===== src/rtl/mips_pkg.sv =====
// Shared types and constants for the MIPS core and its instruction-memory loader.
// The loader's state encoding, stream framing and fetch widths live here.
package mips_pkg;

    localparam int PC_WIDTH     = 32;
    localparam int INSTR_WITDTH = 32;

    // Program stream framing: a little-endian word count, payload, one XOR byte.
    localparam int HDR_BYTES = 2;
    localparam int CHK_WIDTH = 8;

    typedef logic [8*HDR_BYTES-1:0] word_count_t;

    typedef enum logic [2:0] {
        IDLE,
        HDR0,
        HDR1,
        DATA,
        CHK,
        RUN,
        ERR
    } load_state_t;

    // Drops one stream byte into its little-endian lane of a 32-bit word.
    function automatic logic [31:0] set_lane(
        input logic [31:0] word,
        input logic [1:0]  lane,
        input logic [7:0]  b
    );
        logic [31:0] r;
        r = word;
        case (lane)
            2'd0:    r[7:0]   = b;
            2'd1:    r[15:8]  = b;
            2'd2:    r[23:16] = b;
            default: r[31:24] = b;
        endcase
        return r;
    endfunction

endpackage


===== src/rtl/imem_loader_if.sv =====
// Loader bus: byte stream from the host side plus the core's fetch port.
// The loader takes the slave view; whoever feeds the stream takes master.
interface imem_loader_if;
    import mips_pkg::*;

    logic                    load_start;
    logic                    load_valid;
    logic [7:0]              load_byte;
    logic                    load_ready;
    logic                    load_done;
    logic                    load_err;
    logic                    core_rst_n;
    logic [PC_WIDTH-1:0]     pc;
    logic [INSTR_WITDTH-1:0] instr;

    modport slave (
        input  load_start,
        input  load_valid,
        input  load_byte,
        input  pc,
        output load_ready,
        output load_done,
        output load_err,
        output core_rst_n,
        output instr
    );

    modport master (
        output load_start,
        output load_valid,
        output load_byte,
        output pc,
        input  load_ready,
        input  load_done,
        input  load_err,
        input  core_rst_n,
        input  instr
    );

endinterface


===== src/rtl/imem_ram.sv =====
// Instruction word store: one synchronous write port, one asynchronous read port.
// Every word clears on reset so unloaded locations always read as zero.
module imem_ram #(
    parameter int DEPTH_WORDS = 64
) (
    input  logic                           clk,
    input  logic                           rst_n,
    input  logic                           we,
    input  logic [$clog2(DEPTH_WORDS)-1:0] waddr,
    input  logic [31:0]                    wdata,
    input  logic [$clog2(DEPTH_WORDS)-1:0] raddr,
    output logic [31:0]                    rdata
);

    logic [31:0] mem [DEPTH_WORDS];

    always_ff @(posedge clk or negedge rst_n) begin
        if (!rst_n) begin
            for (int i = 0; i < DEPTH_WORDS; i++) begin
                mem[i] <= '0;
            end
        end else if (we) begin
            mem[waddr] <= wdata;
        end
    end

    assign rdata = mem[raddr];

endmodule


===== src/rtl/imem_loader.sv =====
// Streams a counted, XOR-checked program image into instruction memory and
// holds the core in reset until a complete, checksum-clean image is present.
module imem_loader
    import mips_pkg::*;
#(
    parameter int DEPTH_WORDS = 64
) (
    input logic          clk,
    input logic          rst_n,
    imem_loader_if.slave bus
);

    localparam int AW    = $clog2(DEPTH_WORDS);
    localparam int LIM_W = 8*HDR_BYTES + 2;

    localparam word_count_t   DEPTH_N   = word_count_t'(DEPTH_WORDS);
    localparam word_count_t   COUNT_ONE = word_count_t'(1);
    localparam logic [AW:0]   PTR_ONE   = (AW+1)'(1);
    localparam logic [1:0]    LANE_ONE  = 2'd1;

    load_state_t          state_reg, state_next;
    word_count_t          count_reg, count_next;
    logic [AW:0]          word_ptr_reg, word_ptr_next;
    logic [1:0]           byte_cnt_reg, byte_cnt_next;
    logic [31:0]          asm_reg, asm_next;
    logic [CHK_WIDTH-1:0] xor_reg, xor_next;
    logic                 done_reg, err_reg, core_rst_n_reg;

    logic        xfer;
    logic        mem_we;
    logic [31:0] mem_wdata;
    logic [31:0] ram_rdata;
    word_count_t hdr_count;
    word_count_t words_after;
    logic        pc_in_image;

    assign bus.load_ready = state_reg inside {HDR0, HDR1, DATA, CHK};
    assign xfer           = bus.load_valid && bus.load_ready;
    assign hdr_count      = {bus.load_byte, count_reg[7:0]};
    assign words_after    = word_count_t'(word_ptr_reg) + COUNT_ONE;
    assign mem_wdata      = set_lane(asm_reg, byte_cnt_reg, bus.load_byte);

    // Next-state and datapath decode; load_start overrides any byte in flight.
    always_comb begin
        state_next    = state_reg;
        count_next    = count_reg;
        word_ptr_next = word_ptr_reg;
        byte_cnt_next = byte_cnt_reg;
        asm_next      = asm_reg;
        xor_next      = xor_reg;
        mem_we        = 1'b0;

        if (bus.load_start) begin
            state_next    = HDR0;
            count_next    = '0;
            word_ptr_next = '0;
            byte_cnt_next = '0;
            asm_next      = '0;
            xor_next      = '0;
        end else if (xfer) begin
            case (state_reg)
                HDR0: begin
                    count_next[7:0] = bus.load_byte;
                    state_next      = HDR1;
                end
                HDR1: begin
                    count_next = hdr_count;
                    if (hdr_count > DEPTH_N) begin
                        state_next = ERR;
                    end else if (hdr_count == '0) begin
                        state_next = CHK;
                    end else begin
                        state_next = DATA;
                    end
                end
                DATA: begin
                    xor_next      = xor_reg ^ bus.load_byte;
                    byte_cnt_next = byte_cnt_reg + LANE_ONE;
                    asm_next      = mem_wdata;
                    if (byte_cnt_reg == 2'd3) begin
                        mem_we        = 1'b1;
                        asm_next      = '0;
                        word_ptr_next = word_ptr_reg + PTR_ONE;
                        if (words_after == count_reg) begin
                            state_next = CHK;
                        end
                    end
                end
                CHK: begin
                    state_next = (bus.load_byte == xor_reg) ? RUN : ERR;
                end
                default: begin
                end
            endcase
        end
    end

    always_ff @(posedge clk or negedge rst_n) begin
        if (!rst_n) begin
            state_reg <= IDLE;
        end else begin
            state_reg <= state_next;
        end
    end

    // Status outputs are registered from the next state so they line up with it.
    always_ff @(posedge clk or negedge rst_n) begin
        if (!rst_n) begin
            count_reg      <= '0;
            word_ptr_reg   <= '0;
            byte_cnt_reg   <= '0;
            asm_reg        <= '0;
            xor_reg        <= '0;
            done_reg       <= 1'b0;
            err_reg        <= 1'b0;
            core_rst_n_reg <= 1'b0;
        end else begin
            count_reg      <= count_next;
            word_ptr_reg   <= word_ptr_next;
            byte_cnt_reg   <= byte_cnt_next;
            asm_reg        <= asm_next;
            xor_reg        <= xor_next;
            done_reg       <= (state_next == RUN);
            err_reg        <= (state_next == ERR);
            core_rst_n_reg <= (state_next == RUN);
        end
    end

    assign bus.load_done  = done_reg;
    assign bus.load_err   = err_reg;
    assign bus.core_rst_n = core_rst_n_reg;

    imem_ram #(
        .DEPTH_WORDS(DEPTH_WORDS)
    ) u_ram (
        .clk   (clk),
        .rst_n (rst_n),
        .we    (mem_we),
        .waddr (word_ptr_reg[AW-1:0]),
        .wdata (mem_wdata),
        .raddr (bus.pc[AW+1:2]),
        .rdata (ram_rdata)
    );

    // Fetches past the loaded image return a NOP even if the RAM index aliases.
    assign pc_in_image = (bus.pc[PC_WIDTH-1:LIM_W] == '0) &&
                         (bus.pc[LIM_W-1:0] < {count_reg, 2'b00});

    assign bus.instr = ((state_reg == RUN) && pc_in_image) ? ram_rdata : '0;

endmodule


===== src/flat_wrapper.sv =====
// flat-port wrapper written by rule: the top's interface ports become plain ports
module imem_loader_flat import mips_pkg::*;
#(
    parameter int DEPTH_WORDS = 64
)
  (clk, rst_n, bus_load_start, bus_load_valid, bus_load_byte, bus_pc, bus_load_ready, bus_load_done, bus_load_err, bus_core_rst_n, bus_instr);
  imem_loader_if bus_i ();
  input logic clk;
  input logic rst_n;
  input wire logic [$bits(bus_i.load_start)-1:0] bus_load_start;
  input wire logic [$bits(bus_i.load_valid)-1:0] bus_load_valid;
  input wire logic [$bits(bus_i.load_byte)-1:0] bus_load_byte;
  input wire logic [$bits(bus_i.pc)-1:0] bus_pc;
  output wire logic [$bits(bus_i.load_ready)-1:0] bus_load_ready;
  output wire logic [$bits(bus_i.load_done)-1:0] bus_load_done;
  output wire logic [$bits(bus_i.load_err)-1:0] bus_load_err;
  output wire logic [$bits(bus_i.core_rst_n)-1:0] bus_core_rst_n;
  output wire logic [$bits(bus_i.instr)-1:0] bus_instr;
  assign bus_i.load_start = bus_load_start;
  assign bus_i.load_valid = bus_load_valid;
  assign bus_i.load_byte = bus_load_byte;
  assign bus_i.pc = bus_pc;
  assign bus_load_ready = bus_i.load_ready;
  assign bus_load_done = bus_i.load_done;
  assign bus_load_err = bus_i.load_err;
  assign bus_core_rst_n = bus_i.core_rst_n;
  assign bus_instr = bus_i.instr;
  imem_loader #(.DEPTH_WORDS(DEPTH_WORDS)) u_core (.clk(clk), .rst_n(rst_n), .bus(bus_i));
endmodule

===== config.mk =====
export PLATFORM = ihp-sg13g2
export DESIGN_NAME = imem_loader_flat
export DESIGN_NICKNAME = d
export VERILOG_FILES = /design/src/rtl/mips_pkg.sv /design/src/rtl/imem_loader_if.sv /design/src/rtl/imem_ram.sv /design/src/rtl/imem_loader.sv /design/src/flat_wrapper.sv
export SDC_FILE = /design/constraint.sdc
export NUM_CORES = 2
export LEC_CHECK = 0
export BUFFER_PORTS_ARGS = -buffer_cell sg13g2_buf_1
export CORE_ASPECT_RATIO = 1.4
export CORE_UTILIZATION = 50
export DETAILED_ROUTE_END_ITERATION = 8
export GPL_ROUTABILITY_DRIVEN = 0
export PLACE_DENSITY = 0.65
export SYNTH_ARGS = -nofsm -noshare
export SYNTH_HDL_FRONTEND = slang
export SYNTH_SLANG_ARGS = --single-unit

===== constraint.sdc =====
create_clock -name clk -period 1.6 [get_ports clk]
set_input_delay 0.08 -clock clk [delete_from_list [all_inputs] [get_ports clk]]
set_output_delay 0.08 -clock clk [all_outputs]
set_load 0.05 [all_outputs]

==> impl_metrics.ini <==
[status]
status = complete, but fails checks
violations = negative setup slack

[setup_path]
r2r-start = u_core.state_reg[0]
cp_slowest_cell = mux4_1
critPathTopFamily = buffers and inverters
crit_top_cell = buf_8
rr_endpoint = u_core.u_ram.mem[393]
worstSetupStartpointType = input pin
endpoint_kind = output port
cp_num_buf_inv = 8
reg2reg_depth = 14
arrival_ps = 2000
cp.required_ps = 1520
worstPathMaxFanout = 7
critPathKind = in -> out
ff2ff_setup_slack_ps = -190
cp_slowest_stage_delay_ps = 280
path_cells = buf_1 -> buf_8 -> buf_8 -> buf_16 -> buf_4 -> buf_1 -> mux4_1 -> mux4_1 -> a21oi_1 -> buf_2 -> mux2_1 -> nor3_2 -> buf_8

[synthesis]
synth_top_cell_by_area = dfrbpq_1
syn_avg_cell_area_um2 = 21.65
synth_top_area_share_pct = 56.34
syn_inst = 8506
ys_seq_area_share_pct = 56.34
yosys_warnings = 1
dominantRegCellSynth = dfrbpq_1
synth_common_cells = 2118 x dfrbpq_1, 1154 x nand2_1, 1128 x o21ai_1
synth_nets = 8550
yosys.cell_types.count = 37
synth_area_leaders = dfrbpq_1 56%, mux4_1 13%, o21ai_1 5.6%
synth.most_common_cell = dfrbpq_1
ys_ff_latch = 2118
synthesis.area_um2 = 184200

[sta]
setup_slack_ps = -481.1
hold_viol = 0
rsz0062_at_grt = yes
drv_fanout = 0
final.period_utilization_pct = 130.1
clock.fmax_ghz = 0.4805
tightest_slew_ps = 489.6
setup_violations = 1091
skew_ps = 18.42
finalCriticalPeriod_ps = 2081
slew_violations = 0
maxSlewHeadroom_pct = 80.47
timing.hold.ws_ps = 274.2

[floorplan]
die_y_um = 753.1
coreArea_um2 = 366200
row_count = 189
dieArea_um2 = 412700
ios = 80
initial_utilization_pct = 50.29
die_w_um = 547.9
tap_cells = 0

[clock_tree]
cts_tree = done
clk_path_buf_depth = 4
cts_made_buffers = 338
clk_pin_slew_worst_paths_ps = 20
numClockSinks = 2118
clk_latency_ps = 430
cts-root-buf = buf_16
cts.htree.levels = 6

[drt]
drtIter0Drc = 5509
viasPerCell = 7.383
drtAntennaViolNets = 0
drt-wirelength-per-cell_um = 41.29
drc = 0
dr.pass1.iters = 5
via_count = 76569
wl_um = 428200

[global_route]
first_global_vias = 74643
grt_pass1_wl_um = 612500
track_usage_pct = 12.70
antenna_found_initial = 4
grt_overflow = 0
grt_max_degree = 9

[pwr]
power_frac_clock_pct = 40.3
power.internal_mw = 110.7
power.density_nw_per_um2 = 568.9
pwr-share-comb_pct = 4.9
power_switching_mw = 20.40
swShare_pct = 15.56
p_leak_nw = 10860
ir_drop_mv = 25.88
p_seq_share_pct = 54.8

[place]
hpwl_um = 315900
dpl-instance-area_um2 = 203600
post-place-ws_ps = -998.0
port_buffers = 77

[layout]
fill_cells = 16035
multiInputGateArea_um2 = 68920
n_antenna_cell = 0
nets = 10361
regArea_um2 = 103800
largest_register_ffs = 2048
design_area_um2 = 230400
drive_gt1_share_pct = 28.60
area.growth.synth_to_final_pct = 25.10

[job]
drv_cap = 0

[min_path]
hold_depth = 1
hold_class = reg -> reg
hold_path_end = u_core.asm_reg[25]
min-delay-start = u_core.asm_reg[25]
[cell type report]
cell class	count	area share, %
Clock buffer	393	7.737
Clock inverter	1	0.003150
Inverter	15	0.03622
Multi-Input combinational cell	5422	29.91
Sequential cell	2118	45.04
Timing Repair Buffer	2422	17.27
[routing by layer]
metal / vias to the layer above / routed length [um] / track usage, %
Metal5: - / 246 / 0
Metal1: 35880 / - / -
Metal2: 37964 / 236200 / 33.77
Metal3: 2697 / 166600 / 17.81
Metal4: 28 / 25160 / 0.8077
[repair_timing]
| item | in CTS | in global routing |
|---|---|---|
| pin swaps | 36 | 42 |
| cloned | 0 | 0 |
| endpoints found under the setup margin | 1224 | 1611 |
| gates resized for setup | 439 | 485 |
| setup buffers | 74 | 46 |
| hold buffers | 10 | 0 |
| hold endpoints to repair | 25 | 0 |
[worst register-to-register path: stages, from the launching register on]
cell,delay [ps]
dfrbpq_2,190
buf_8,70
buf_8,60
nand2_2,80
nor3_2,190
nand4_1,270
buf_8,160
buf_16,90
nor2_2,80
buf_2,110
buf_8,80
buf_16,90
buf_16,80
nor2_2,30
a21oi_2,80
[through the flow]
step	setup TNS [ps]	util, %	power [mW]	cells
floorplan	0	-	75.81	8506
CTS	-65040	61.72	130.7	10339
global route	-348260	62.91	133.1	10371
detailed placement	-52510	55.60	78.69	9864
finish	-81860	62.91	131.1	10371
global placement	-26420	55.58	78.60	9852
[cells by family (layout without fill, tap and decap cells)]
kind of cell           after synthesis  count (layout)  share of synthesized area [%]
XOR/XNOR                            36              36                         0.2837
AO/OA/AOI/OAI                     2206            2206                          11.66
buffers and inverters              966            2831                          7.496
AND/OR/NAND/NOR                   2492            2492                          10.64
multiplexers                       688             688                          13.58
flip-flops                        2118            2118                          56.34
[power by group through the flow]
stage / clock network (mW) / registers (mW) / logic, mW
5_1_grt: 54.5 / 71.9 / 6.71
3_5_place_dp: 0 / 72.5 / 6.23
6_report: 52.8 / 71.9 / 6.41
3_3_place_gp: 0 / 72.4 / 6.15
2_1_floorplan: 0 / 72.5 / 3.35
4_1_cts: 52.5 / 71.9 / 6.31
[placed cells by master, fill, tap and decap left out, types with 315 or more instances in the layout]
master	count
buf_1	853
a21oi_1	636
buf_8	549
mux4_1	628
dfrbpq_1	2111
nor2_1	550
nand2_1	1148
a21oi_2	432
nor2_2	485
buf_4	315
buf_2	430
o21ai_1	1128
buf_16	658
[how the worst max path moves through the flow]
stage | startpoint | to | slack (ps) | cells past startpoint
final | bus_pc[4] | bus_instr[12] | -480 | 13
after floorplan | bus_pc[4] | bus_instr[25] | 150 | 8
after detailed placement | bus_pc[4] | bus_instr[26] | -1000 | 16
after CTS | u_core.count_reg[13] | bus_instr[31] | -570 | 10
after global placement | bus_pc[4] | bus_instr[18] | -720 | 14
after global routing | u_core.count_reg[15] | bus_instr[25] | -720 | 9
Power figures use the tool's default switching activity.
